===== src/rtl/hbridge_sequencer.sv =====
// H-bridge gate sequencer: IDLE -> BOOT (bootstrap precharge) -> PRESET -> RUN,
// with a latched FAULT on shoot-through requests and a per-output turn-on dead-time stage.
module hbridge_sequencer #(
  parameter int               N_LEG     = 2,
  parameter int               DEADTIME  = 50,
  parameter int               T_BOOT    = 1000,
  parameter int               T_PRESET  = 600,
  parameter logic [N_LEG-1:0] PRESET_HI = N_LEG'(1)
) (
  input  logic             i_clock,
  input  logic             i_RESET,
  input  logic             i_enable,
  input  logic             i_fault_clr,
  input  logic [N_LEG-1:0] i_gate_hi,
  input  logic [N_LEG-1:0] i_gate_lo,
  output logic [N_LEG-1:0] o_gate_hi,
  output logic [N_LEG-1:0] o_gate_lo,
  output logic [2:0]       o_state,
  output logic             o_running,
  output logic             o_fault
);

  typedef enum logic [2:0] {
    S_IDLE   = 3'd0,
    S_BOOT   = 3'd1,
    S_PRESET = 3'd2,
    S_RUN    = 3'd3,
    S_FAULT  = 3'd4
  } state_t;

  localparam int T_MAX = (T_BOOT > T_PRESET) ? T_BOOT : T_PRESET;
  localparam int CW    = $clog2(T_MAX + 1);
  localparam int DW    = $clog2(DEADTIME + 1);
  localparam int NB    = 2 * N_LEG;

  state_t           state_q, state_d;
  logic [CW-1:0]    cnt_q, cnt_d;
  logic             running_q, fault_q;
  logic [N_LEG-1:0] pat_hi, pat_lo;
  logic [NB-1:0]    pat;
  logic [NB-1:0]    out_q;
  logic [DW-1:0]    dt_cnt_q [NB];
  logic             shoot;

  assign shoot = |(i_gate_hi & i_gate_lo);

  // Fault outranks enable loss in RUN so a shoot-through request is always latched.
  always_comb begin
    state_d = state_q;
    case (state_q)
      S_IDLE:   if (i_enable) state_d = S_BOOT;
      S_BOOT: begin
        if (!i_enable)                         state_d = S_IDLE;
        else if (cnt_q == CW'(T_BOOT - 1))     state_d = S_PRESET;
      end
      S_PRESET: begin
        if (!i_enable)                         state_d = S_IDLE;
        else if (cnt_q == CW'(T_PRESET - 1))   state_d = S_RUN;
      end
      S_RUN: begin
        if (shoot)                             state_d = S_FAULT;
        else if (!i_enable)                    state_d = S_IDLE;
      end
      S_FAULT:  if (i_fault_clr && !i_enable) state_d = S_IDLE;
      default:  state_d = S_IDLE;
    endcase
  end

  always_comb begin
    cnt_d = cnt_q;
    if (state_d != state_q)  cnt_d = '0;
    else if (cnt_q != '1)    cnt_d = cnt_q + CW'(1);
  end

  // Pattern follows the next state; a leg requesting both gates is blanked entirely.
  always_comb begin
    pat_hi = '0;
    pat_lo = '0;
    case (state_d)
      S_BOOT:   pat_lo = '1;
      S_PRESET: begin
        pat_hi = PRESET_HI;
        pat_lo = ~PRESET_HI;
      end
      S_RUN: begin
        pat_hi = i_gate_hi & ~i_gate_lo;
        pat_lo = i_gate_lo & ~i_gate_hi;
      end
      default: ;
    endcase
  end

  assign pat = {pat_lo, pat_hi};

  always_ff @(posedge i_clock or negedge i_RESET) begin
    if (!i_RESET) begin
      state_q   <= S_IDLE;
      cnt_q     <= '0;
      running_q <= 1'b0;
      fault_q   <= 1'b0;
    end else begin
      state_q   <= state_d;
      cnt_q     <= cnt_d;
      running_q <= (state_d == S_RUN);
      fault_q   <= (state_d == S_FAULT);
    end
  end

  // Turn-off is immediate; turn-on needs DEADTIME consecutive 1 samples.
  always_ff @(posedge i_clock or negedge i_RESET) begin
    if (!i_RESET) begin
      out_q <= '0;
      for (int i = 0; i < NB; i++) dt_cnt_q[i] <= '0;
    end else begin
      for (int i = 0; i < NB; i++) begin
        if (!pat[i]) begin
          dt_cnt_q[i] <= '0;
          out_q[i]    <= 1'b0;
        end else if (dt_cnt_q[i] == DW'(DEADTIME - 1)) begin
          out_q[i]    <= 1'b1;
        end else begin
          dt_cnt_q[i] <= dt_cnt_q[i] + DW'(1);
        end
      end
    end
  end

  assign o_gate_hi = out_q[N_LEG-1:0];
  assign o_gate_lo = out_q[NB-1:N_LEG];
  assign o_state   = state_q;
  assign o_running = running_q;
  assign o_fault   = fault_q;

endmodule

===== config.mk =====
export PLATFORM = asap7
export DESIGN_NAME = hbridge_sequencer
export DESIGN_NICKNAME = d
export VERILOG_FILES = /design/src/rtl/hbridge_sequencer.sv
export SDC_FILE = /design/constraint.sdc
export NUM_CORES = 1
export LEC_CHECK = 0
export BUFFER_PORTS_ARGS = -buffer_cell BUFx4_ASAP7_75t_R
export CAP_MARGIN = 20
export CORE_ASPECT_RATIO = 0.9
export CORE_MARGIN = 1
export CORE_UTILIZATION = 53
export CORNER = BC
export DETAILED_ROUTE_END_ITERATION = 6
export PLACE_DENSITY = 0.78
export SYNTH_ARGS = -nofsm -noshare
export SYNTH_HDL_FRONTEND = slang
export SYNTH_SLANG_ARGS = --single-unit

===== constraint.sdc =====
# times in ps, capacitances in fF
create_clock -name i_clock -period 374 [get_ports i_clock]
set_input_delay 0 -clock i_clock [delete_from_list [all_inputs] [get_ports i_clock]]
set_output_delay 0 -clock i_clock [all_outputs]
set_load 1 [all_outputs]

==> impl_summary.log, run 1 <==
[metrics] status: complete, no violations
[metrics] classification of the worst-slack hold path: in -> reg
[metrics] placed wire-length estimate after detailed placement: 367 µm
[metrics] number of global-route vias before repair: 2033
[metrics] class of the most critical setup path: reg -> reg
[metrics] sequential-to-total area share from yosys stat: 48.0%
[metrics] final weighted congestion in routability-driven placement: 0.511
[metrics] main combinational cell family by area after synthesis: simple AND/OR/NAND/NOR gates
[metrics] average footprint of a synthesized cell: 0.148 µm²
[metrics] maximum buffer depth of the clock tree: 2
[metrics] M3 track demand over resource in global routing: 14.2%
[metrics] largest net degree at the start of global routing: 43
[metrics] Chip Height: 9.51 µm
[metrics] number of buffers created by CTS: 5
[metrics] global route total overflow: 0
[metrics] Worst EP arrival: 291 ps
[metrics] share of the synthesized area in compound gates (AO/OA/AOI/OAI): 15.1%
[metrics] number of unique standard cell types used by synthesis: 32
[metrics] clock root buffer master: BUFx2
[metrics] wire length per cell: 1.51 µm
[metrics] num rows: 27
[metrics] total I/O pin count: 17
[metrics] Setup Viol. Count Final: 0
[metrics] detailed-routing iteration count for the pre-antenna-repair pass: 2
[metrics] worst setup skew after layout: 4.18 ps
[metrics] minimum period implied by the final worst setup slack: 262 ps
[metrics] Critical Path RT: 403 ps
[metrics] number of register bits inferred by synthesis: 42
[metrics] instance count of the mapped netlist: 225
[metrics] highest cell delay on the worst timing path: 69 ps
[metrics] maximum net fanout on the critical path: 11
[metrics] routed length on M2: 213 µm
[metrics] max-cap check violation count: 0
[metrics] XOR/XNOR Fraction of Synth Area: 4.83%
[metrics] detailed router's first-iteration violation count: 36
[metrics] highest achievable clock rate: 3810 MHz
[metrics] count of cells resized by post-cts repair: 0
[metrics] total inserted antenna cells: 0
[metrics] Hold Fails Final Rpt: 0
[metrics] crit path capture type: flip-flop
[metrics] wire length of the first global-routing pass: 886 µm
[metrics] worst slew margin relative to its limit: 56.4%
[metrics] P_leak: 17.6 nW
[metrics] count of buffer and inverter cells on the critical path: 2
[metrics] overall fraction of global-route tracks in use: 6.82%
[metrics] number of vias per cell: 6.42
[metrics] clock tree from TritonCTS: built
[metrics] initial core utilization: 54.8%
[metrics] growth of design area from synthesis to finish: 15.9%
[metrics] library cell contributing the largest single delay on the critical path: DFFASRHQNx1
[metrics] die boundary width: 10.3 µm
[metrics] cell area after technology mapping: 33.2 µm²
[metrics] postcts setup bufs: 0
[metrics] clock insertion delay at the later pin of the skew report: 41 ps
[metrics] DR DRC count: 0
[metrics] Async S/R FF share, synth: 100%
[metrics] Slew @ Worst Pin: 140 ps
[metrics] fraction of the mapped netlist area in adder cells: 0%
[metrics] routed via count: 2197
[metrics] Final period util: 70.1%
[metrics] PD cells: 6420 mW/mm²
[metrics] worst vdd rail ir drop: 1.55 mV
[metrics] Core Area: 60.6 µm²
[metrics] Post-synth top flop: DFFASRHQNx1
[metrics] fraction of layout cells with a size suffix above 1: 30.6%
[metrics] detailed-routed wire length on M3: 263 µm
[metrics] M4 GRT Util: 2.10%
[metrics] unrepaired setup endpoints after global routing: no
[metrics] H-tree level count: 2
[metrics] final core area utilization: 63.5%
[metrics] fill cell instance count of the final layout: 320
[metrics] residual antenna-violating net count after detailed routing: 0
[metrics] total die area: 98.3 µm²
[metrics] clock slew at reported path FFs: 30 ps
[metrics] Most Crowded Layer GR: M2
[metrics] number of sinks driven by the clock tree: 42
[metrics] PortBufs: 16
[metrics] M2 Usage GRT: 15.2%
[metrics] Post-Route WL: 516 µm
[metrics] kind of cell adding the most delay to the critical path: simple AND/OR/NAND/NOR gates
[metrics] kind of start point of the critical path: flip-flop
[metrics] net count reported at finish: 295
[metrics] total of warnings raised by yosys: 1
[metrics] simple-gate share of the synthesized area: 26.0%
[metrics] sum of negative setup slack: 0 ps
[metrics] CP Cell Sequence: INVx1, OR4x1, OA31x2, NOR2x1, AND4x1, BUFx2, AND3x1
[metrics] max-slew violation total from the final report: 0
[metrics] routed wl M4: 26 µm
==> kinds of logic after synthesis <==
family,Yosys count
buffers and inverters,36
and+or+nand+nor,92
DFF,42
other,1
AOI/OAI and AO/OA,44
xor gates and xnor gates,10
==> cells in the mapped netlist (2+ instances only) <==
library cell,n,area share (%)
AND2x2,13,3.4
AND3x1,18,4.7
AND4x1,4,1.2
AO21x1,7,1.8
AO32x1,2,0.70
AOI21x1,2,0.70
BUFx2,4,0.88
BUFx3,2,0.53
BUFx6f,2,0.88
DFFASRHQNx1,42,48
INVx1,28,3.7
NAND2x1,13,3.4
NOR2x1,8,2.1
NOR3x1,3,1.4
OA211x2,9,3.2
OA21x2,9,2.8
OAI21x1,10,3.5
OR2x2,14,3.7
OR3x1,7,1.8
OR4x1,5,1.5
OR5x1,4,1.4
XNOR2x2,6,2.9
XOR2x2,4,1.9
==> worst min-delay path, stage by stage <==
cell and delay [ps]:
BUFx4 15, INVx1 6, AND4x1 20, AND3x1 15
==> routing by layer <==
metal | part of all wire [%] | vias to the layer above
M6 | 0 | 0
M5 | 2.5 | 0
M2 | 41 | 1240
M1 | - | 845
M7 | 0 | -
M3 | 51 | 93
M4 | 5.0 | 19
==> metrics by stage <==
step	instances	total power [mW]	setup WS [ps]	hold slack, ps	cell area [µm²]
after floorplan	266	0.157	127	-16.9	35.0
after global placement	328	0.164	122	16.3	37.4
after detailed placement	328	0.164	120	16.0	37.4
after CTS	342	0.249	113	1.28	38.5
after global routing	342	0.256	105	0.782	38.5
final	342	0.247	112	2.46	38.5
==> cell usage in the layout, fill, tap and decap left out, drive strengths merged <==
cell type	netlist	final
NOR3	3	3
AO21	8	8
AND4	4	4
BUF	8	27
NAND2	13	13
DFFASRHQN	42	42
XOR2	4	4
OA21	9	9
AOI211	1	1
OR5	4	4
XNOR2	6	6
OA211	9	9
AND3	18	18
TIEHI	1	42
AOI22	1	1
AND2	13	13
AO32	2	2
OA31	1	1
AOI21	2	2
INV	28	31
NOR2	8	8
OR3	7	7
NAND3	1	1
OR4	6	6
OR2	14	14
AND5	1	1
OAI21	10	10
AO221	1	1
==> power breakdown <==
group          switching (mW)  internal [mW]  total [mW]  leakage [nW]
combinational          0.0249         0.0228      0.0478          13.0
clock                  0.0609         0.0235      0.0844         0.397
sequential             0.0103          0.105       0.115          4.24
==> final timing paths <==
| path | depth (start not counted) | startpoint | slack [ps] | end |
|---|---|---|---|---|
| min reg2reg | 2 | dt_cnt_q[16]$_DFFE_PN0P_ | 49 | dt_cnt_q[17]$_DFFE_PN0P_ |
| min in group asynchronous | 3 | i_RESET | 6 | cnt_q[4]$_DFFE_PN0P_ |
| max in group asynchronous | 3 | i_RESET | 333 | o_state[1]$_DFF_PN0_ |
| max reg2reg | 7 | o_fault$_DFF_PN0_ | 112 | dt_cnt_q[17]$_DFFE_PN0P_ |
| min | 4 | i_gate_lo[1] | 2 | dt_cnt_q[14]$_DFFE_PN0P_ |
| max | 7 | o_fault$_DFF_PN0_ | 112 | dt_cnt_q[17]$_DFFE_PN0P_ |
==> final cells by class <==
cell class	instances	area (µm²)	share of cell area, %
tap	54	1.57	4.09
timing repair buffer	22	2.07	5.38
tie	42	1.84	4.77
clock inverter	3	0.248	0.644
clock buffer	5	0.365	0.947
multi-input combinational	146	15.3	39.6
inverter	28	1.22	3.18
sequential	42	15.9	41.4
==> state kept, by name, indices dropped and copies added, names as in the netlist <==
register / count
o_running: 1
dt_cnt_q: 24
o_state: 2
out_q: 4
cnt_q: 10
o_fault: 1
==> what timing repair did <==
action                                 in CTS  in global routing
hold buffers                                6                  0
setup endpoints to repair                   0                  0
endpoints found under the hold margin      49                  0
(Power assumes the default switching activity.)
==> run 2, diff against run 1 <==
ABC_AREA = 1   (was not set)
clock period = 260 ps   (was 374 ps; I/O delays follow)
==> run 2 against run 1 <==
Effect of this change: design area rose by 19%; wire length rose by 11%; die area rose by 15%; sequential share of layout area fell by 6.6 points; count of clock-buffer cells in the layout rose by 2; core utilization rose by 1.4 points; final cell count rose by 15%; clock skew rose by 0.20 ps; critical path type unchanged.
==> impl_summary.log, run 2 <==
[metrics] status: complete, no violations
[metrics] total of warnings raised by yosys: 1
[metrics] Critical Path RT: 287 ps
[metrics] fraction of layout cells with a size suffix above 1: 23.2%
[metrics] register bank with the most flops: dt_cnt_q
[metrics] routed via count: 2400
[metrics] most instantiated cells after synthesis: DFFASRHQNx1, INVx1, NOR3x1
[metrics] DR DRC count: 0
[metrics] highest achievable clock rate: 4080 MHz
[metrics] post-route insts no fill: 394
[metrics] average footprint of a synthesized cell: 0.149 µm²
[metrics] area taken by flip-flops and latches: 15.9 µm²
[metrics] H-tree level count: 2
[metrics] instance area after placement: 44.4 µm²
[metrics] number of flip-flops under the largest register name: 24
[metrics] total I/O pin count: 17
[metrics] unrepaired setup endpoints after global routing: no
[metrics] total inserted antenna cells: 0
[metrics] Chip Height: 10.2 µm
[metrics] count of cells resized by post-cts repair: 0
[metrics] number of register bits inferred by synthesis: 42
[metrics] PD cells: 8990 mW/mm²
[metrics] PortBufs: 16
[metrics] worst slew margin relative to its limit: 56.5%
[metrics] number of unique standard cell types used by synthesis: 33
[metrics] total area of multi-input combinational cells: 20.8 µm²
[metrics] clock insertion delay at the later pin of the skew report: 41 ps
[metrics] die boundary width: 11.1 µm
[metrics] largest cells by area after synthesis: DFFASRHQNx1, NOR3x1, XOR2x2
[metrics] wire length per cell: 1.46 µm
[metrics] library cell occupying the most area in the post-synthesis netlist: DFFASRHQNx1
[metrics] postcts setup bufs: 0
[metrics] top flop regs: dt_cnt_q x24, cnt_q x10, out_q x4
[metrics] Slew @ Worst Pin: 139 ps
[metrics] number of buffers created by CTS: 5
[metrics] number of sinks driven by the clock tree: 42
[metrics] detailed-routing iteration count for the pre-antenna-repair pass: 3
[metrics] Final period util: 94.3%
[metrics] global route total overflow: 0
[metrics] maximum buffer depth of the clock tree: 2
[metrics] detailed-routed wire length on M3: 287 µm
[metrics] growth of design area from synthesis to finish: 16.4%
[metrics] maximum net fanout on the critical path: 10
[metrics] classification of the worst-slack hold path: in -> reg
[metrics] Post-synth top flop: DFFASRHQNx1
[metrics] final weighted congestion in routability-driven placement: 0.523
[metrics] Setup Slack @ Placement: 23.7 ps
[metrics] commonest cells after routing, fill and taps aside: DFFASRHQNx1, TIEHIx1, INVx1, NOR3x1, NOR2x1
[metrics] residual antenna-violating net count after detailed routing: 0
[metrics] net count reported at finish: 343
[metrics] Setup Viol. Count Final: 0
[metrics] post-synth top area share: 40.4%
[metrics] wire length of the first global-routing pass: 1.00 mm
[metrics] Post-Route WL: 575 µm
[metrics] placed wire-length estimate after detailed placement: 433 µm
[metrics] crit path capture type: flip-flop
[metrics] sequential-to-total area share from yosys stat: 40.4%
[metrics] leading cell type by number of instances after synthesis: DFFASRHQNx1
[metrics] fill cell instance count of the final layout: 385
[metrics] highest cell delay on the worst timing path: 73 ps
[metrics] Async S/R FF share, synth: 100%
[metrics] max-cap check violation count: 0
[metrics] Final Power: 0.412 mW
[metrics] minimum period implied by the final worst setup slack: 245 ps
[metrics] CP Cell Sequence: INVx6, AND3x4, INVx1, AOI21x1, OAI21x1, AOI21x1, OAI21x1, BUFx3, NOR3x1
[metrics] initial core utilization: 55.8%
[metrics] instance count of the mapped netlist: 264
[metrics] library cell contributing the largest single delay on the critical path: DFFASRHQNx1
[metrics] kind of start point of the critical path: flip-flop
[metrics] Core Area: 70.6 µm²
[metrics] routed wl M4: 42 µm
[metrics] cell area after technology mapping: 39.4 µm²
[metrics] P_leak: 20.9 nW
[metrics] detailed router's first-iteration violation count: 82
[metrics] finished layout cell area: 45.8 µm²
[metrics] clock tree from TritonCTS: built
[metrics] final core area utilization: 64.9%
[metrics] number of vias per cell: 6.09
[metrics] num rows: 29
[metrics] cell total after placement: 378
[metrics] max-slew violation total from the final report: 0
[metrics] worst setup skew after layout: 4.39 ps
[metrics] number of global-route vias before repair: 2267
[metrics] Final Worst Setup Slack: 14.8 ps
[metrics] class of the most critical setup path: reg -> reg
[metrics] clock slew at reported path FFs: 31 ps
[metrics] worst hold-check slack: 2.56 ps
[metrics] clock root buffer master: BUFx2
[metrics] Worst EP arrival: 273 ps
[metrics] sum of negative setup slack: 0 ps
[metrics] Hold Fails Final Rpt: 0
[metrics] total die area: 113 µm²
[metrics] overall fraction of global-route tracks in use: 6.92%
[metrics] routed length on M2: 232 µm
[metrics] number of buffers inserted for hold repair after clock tree synthesis: 8
[metrics] largest net degree at the start of global routing: 43
[metrics] worst vdd rail ir drop: 2.38 mV
==> run 2: cell types whose count changed after synthesis, moves of 9 or more <==
cell and change:
NOR3x1 +23, OR2x2 -13, NOR2x1 +17, AND3x1 -13, XOR2x2 +13, OA211x2 -9, AOI21x1 +16, INVx1 +13
==> run 2: final cells by class <==
| cell class | count | area share (%) |
|---|---|---|
| Clock buffer | 7 | 1.69 |
| Tap cell | 58 | 3.69 |
| Tie cell | 42 | 4.01 |
| Sequential cell | 42 | 34.7 |
| Multi-Input combinational cell | 171 | 45.4 |
| Clock inverter | 1 | 0.191 |
| Inverter | 44 | 4.55 |
| Timing Repair Buffer | 29 | 5.79 |
==> run 2: cell families (layout without fill, tap and decap cells) <==
family,count (synthesis),after routing,synth area share (%)
xor gates and xnor gates,20,20,8.15
AOI/OAI and AO/OA,46,46,13.7
buffers and inverters,50,81,6.66
and+or+nand+nor,105,105,30.9
other,1,42,0.111
DFF,42,42,40.4
==> run 2: final timing paths <==
path | start | end | slack [ps] | cells past startpoint
max | o_state[0]$_DFF_PN0_ | cnt_q[7]$_DFFE_PN0P_ | 15 | 9
min | i_gate_lo[1] | dt_cnt_q[0]$_DFFE_PN0P_ | 3 | 5
max reg2reg | o_state[0]$_DFF_PN0_ | cnt_q[7]$_DFFE_PN0P_ | 15 | 9
min reg2reg | out_q[1]$_DFFE_PN0P_ | out_q[1]$_DFFE_PN0P_ | 44 | 1
max in group asynchronous | i_RESET | out_q[3]$_DFFE_PN0P_ | 221 | 3
min in group asynchronous | i_RESET | cnt_q[7]$_DFFE_PN0P_ | 6 | 3
==> run 2: metal layers <==
metal	GRT usage, %	vias to the layer above	part of all wire, %
M1	-	945	-
M2	16.4	1342	40
M3	13.7	96	50
M4	1.86	17	7.3
M5	1.77	0	2.3
M6	0	0	0
M7	0	-	0
==> run 2: critical path: cells and delay by family (launching register included) <==
kind,cells,cell delay (ps)
buf+inv,3,53
simple gates,2,37
compound gates,4,62
flops,1,73
==> run 2: power breakdown <==
group	switching (mW)	leakage (nW)	internal [mW]	total [mW]
sequential	0.0138	4.25	0.152	0.166
combinational	0.0537	16.0	0.0372	0.0909
clock	0.0834	0.663	0.0720	0.155
==> run 3, diff against run 2 <==
==> constraint.sdc (replaced) <==
# times in ps, capacitances in fF
create_clock -name i_clock -period 260 [get_ports i_clock]
set_input_delay 26 -clock i_clock [delete_from_list [all_inputs] [get_ports i_clock]]
set_output_delay 26 -clock i_clock [all_outputs]
set_load 1 [all_outputs]
==> run 3 against run 2 <==
Effect of this change: non-clock buffer count shrank 7; wire length shrank 0.52%; first-iteration DRC count grew 12%; worst hold slack lost 0.20 ps; final cell count shrank 1.8%; register-to-register slack is essentially flat; critical endpoint unchanged.
==> impl_summary.log, run 3 (synthesized netlist as in run 2, its figures left out) <==
[metrics] status: complete, no violations
[metrics] Slew @ Worst Pin: 89.3 ps
[metrics] net count reported at finish: 336
[metrics] clock slew at reported path FFs: 29 ps
[metrics] commonest cells after routing, fill and taps aside: DFFASRHQNx1, TIEHIx1, INVx1, NOR3x1, NOR2x1
[metrics] final weighted congestion in routability-driven placement: 0.523
[metrics] minimum period implied by the final worst setup slack: 244 ps
[metrics] max-cap check violation count: 0
[metrics] Reg2Reg Capture Point: cnt_q[7]$_DFFE_PN0P_
[metrics] total I/O pin count: 17
[metrics] wire length per cell: 1.48 µm
[metrics] maximum buffer depth of the clock tree: 2
[metrics] Critical Path RT: 287 ps
[metrics] P_leak: 20.6 nW
[metrics] growth of design area from synthesis to finish: 15.1%
[metrics] Setup Slack @ Placement: 23.7 ps
[metrics] residual antenna-violating net count after detailed routing: 0
[metrics] PD cells: 9020 mW/mm²
[metrics] overall fraction of global-route tracks in use: 6.89%
[metrics] clock root buffer master: BUFx2
[metrics] clock insertion delay at the later pin of the skew report: 41 ps
[metrics] highest cell delay on the worst timing path: 72 ps
[metrics] initial core utilization: 55.8%
[metrics] largest net degree at the start of global routing: 43
[metrics] max-slew violation total from the final report: 0
[metrics] unrepaired setup endpoints after global routing: no
[metrics] register bank with the most flops: dt_cnt_q
[metrics] DR DRC count: 0
[metrics] Setup Viol. Count Final: 0
[metrics] classification of the worst-slack hold path: in -> async
[metrics] total die area: 113 µm²
[metrics] origin of the critical flop-to-flop path: o_state[0]$_DFF_PN0_
[metrics] number of sinks driven by the clock tree: 42
[metrics] Hold Fails Final Rpt: 0
[metrics] Worst EP arrival: 271 ps
[metrics] instance area after placement: 44.4 µm²
[metrics] total inserted antenna cells: 0
[metrics] kind of start point of the critical path: flip-flop
[metrics] top flop regs: dt_cnt_q x24, cnt_q x10, out_q x4
[metrics] detailed-routing iteration count for the pre-antenna-repair pass: 3
[metrics] PortBufs: 16
[metrics] sum of negative setup slack: 0 ps
[metrics] highest achievable clock rate: 4100 MHz
[metrics] clock tree from TritonCTS: built
[metrics] class of the most critical setup path: reg -> reg
[metrics] maximum net fanout on the critical path: 10
[metrics] die boundary width: 11.1 µm
[metrics] num rows: 29
[metrics] Post-Route WL: 572 µm
[metrics] count of cells resized by post-cts repair: 0
[metrics] worst setup skew after layout: 4.03 ps
[metrics] Final Worst Setup Slack: 16.1 ps
[metrics] routed via count: 2374
[metrics] number of flip-flops under the largest register name: 24
[metrics] Final period util: 93.8%
[metrics] placed wire-length estimate after detailed placement: 433 µm
[metrics] finished layout cell area: 45.3 µm²
[metrics] number of vias per cell: 6.13
[metrics] detailed router's first-iteration violation count: 92
[metrics] worst slew margin relative to its limit: 72.1%
[metrics] number of global-route vias before repair: 2227
[metrics] postcts setup bufs: 0
[metrics] worst vdd rail ir drop: 2.50 mV
[metrics] number of buffers created by CTS: 5
[metrics] final core area utilization: 64.2%
[metrics] CP Cell Sequence: INVx6, AND3x4, INVx1, AOI21x1, OAI21x1, AOI21x1, OAI21x1, BUFx3, NOR3x1
[metrics] global route total overflow: 0
[metrics] H-tree level count: 2
[metrics] crit path capture type: flip-flop
[metrics] library cell contributing the largest single delay on the critical path: DFFASRHQNx1
[metrics] wire length of the first global-routing pass: 995 µm
[metrics] Chip Height: 10.2 µm
[metrics] number of buffers inserted for hold repair after clock tree synthesis: 1
[metrics] Core Area: 70.6 µm²
[metrics] fraction of layout cells with a size suffix above 1: 21.6%
[metrics] register-to-register setup slack: 16 ps
[metrics] depth of the most critical reg-to-reg path: 9
[run 3: power breakdown]
part | switching, mW | internal [mW] | total (mW) | leakage [nW]
Sequential | 0.0137 | 0.152 | 0.166 | 4.25
Combinational | 0.0532 | 0.0354 | 0.0886 | 15.6
Clock | 0.0826 | 0.0720 | 0.155 | 0.663
[run 3: layer usage]
metal / wire length, µm / track usage (%) / vias to the layer above / part of all wire, %
M1: - / - / 931 / -
M2: 235 / 16.4 / 1343 / 41
M3: 282 / 13.5 / 83 / 49
M4: 39 / 1.89 / 17 / 6.8
M5: 15 / 1.84 / 0 / 2.6
M6: 0 / 0 / 0 / 0
M7: 0 / 0 / - / 0
[run 3: worst max-delay path by stage]
stage | slack (ps) | depth (start not counted) | endpoint | from
after floorplan | 28 | 10 | dt_cnt_q[0]$_DFFE_PN0P_ | cnt_q[5]$_DFFE_PN0P_
after global placement | 28 | 9 | cnt_q[5]$_DFFE_PN0P_ | o_state[0]$_DFF_PN0_
after detailed placement | 24 | 9 | cnt_q[3]$_DFFE_PN0P_ | o_state[0]$_DFF_PN0_
after CTS | 18 | 9 | cnt_q[6]$_DFFE_PN0P_ | o_state[0]$_DFF_PN0_
after global routing | 6 | 9 | cnt_q[6]$_DFFE_PN0P_ | o_state[0]$_DFF_PN0_
final | 16 | 9 | cnt_q[7]$_DFFE_PN0P_ | o_state[0]$_DFF_PN0_
[run 3: metrics by stage]
step	hold WS [ps]	total power, mW	cells
2_1_floorplan	9.10	0.243	305
3_3_place_gp	41.8	0.258	378
3_5_place_dp	41.8	0.259	378
4_1_cts	5.57	0.411	387
5_1_grt	2.73	0.423	387
6_report	2.35	0.409	387
[run 3: worst max-delay path, delay by kind of cell (launching register included)]
kind	cells	cell delay (ps)
flip-flops	1	72
AO/OA/AOI/OAI	4	62
buffers and inverters	3	53
AND/OR/NAND/NOR	2	36
[run 3: area by class of cell]
type / instances / area, µm²
Clock buffer: 7 / 0.773
Clock inverter: 1 / 0.0875
Fill cell: 385 / 25.3
Inverter: 44 / 2.08
Multi-Input combinational cell: 171 / 20.8
Sequential cell: 42 / 15.9
Tap cell: 58 / 1.69
Tie cell: 42 / 1.84
Timing Repair Buffer: 22 / 2.14
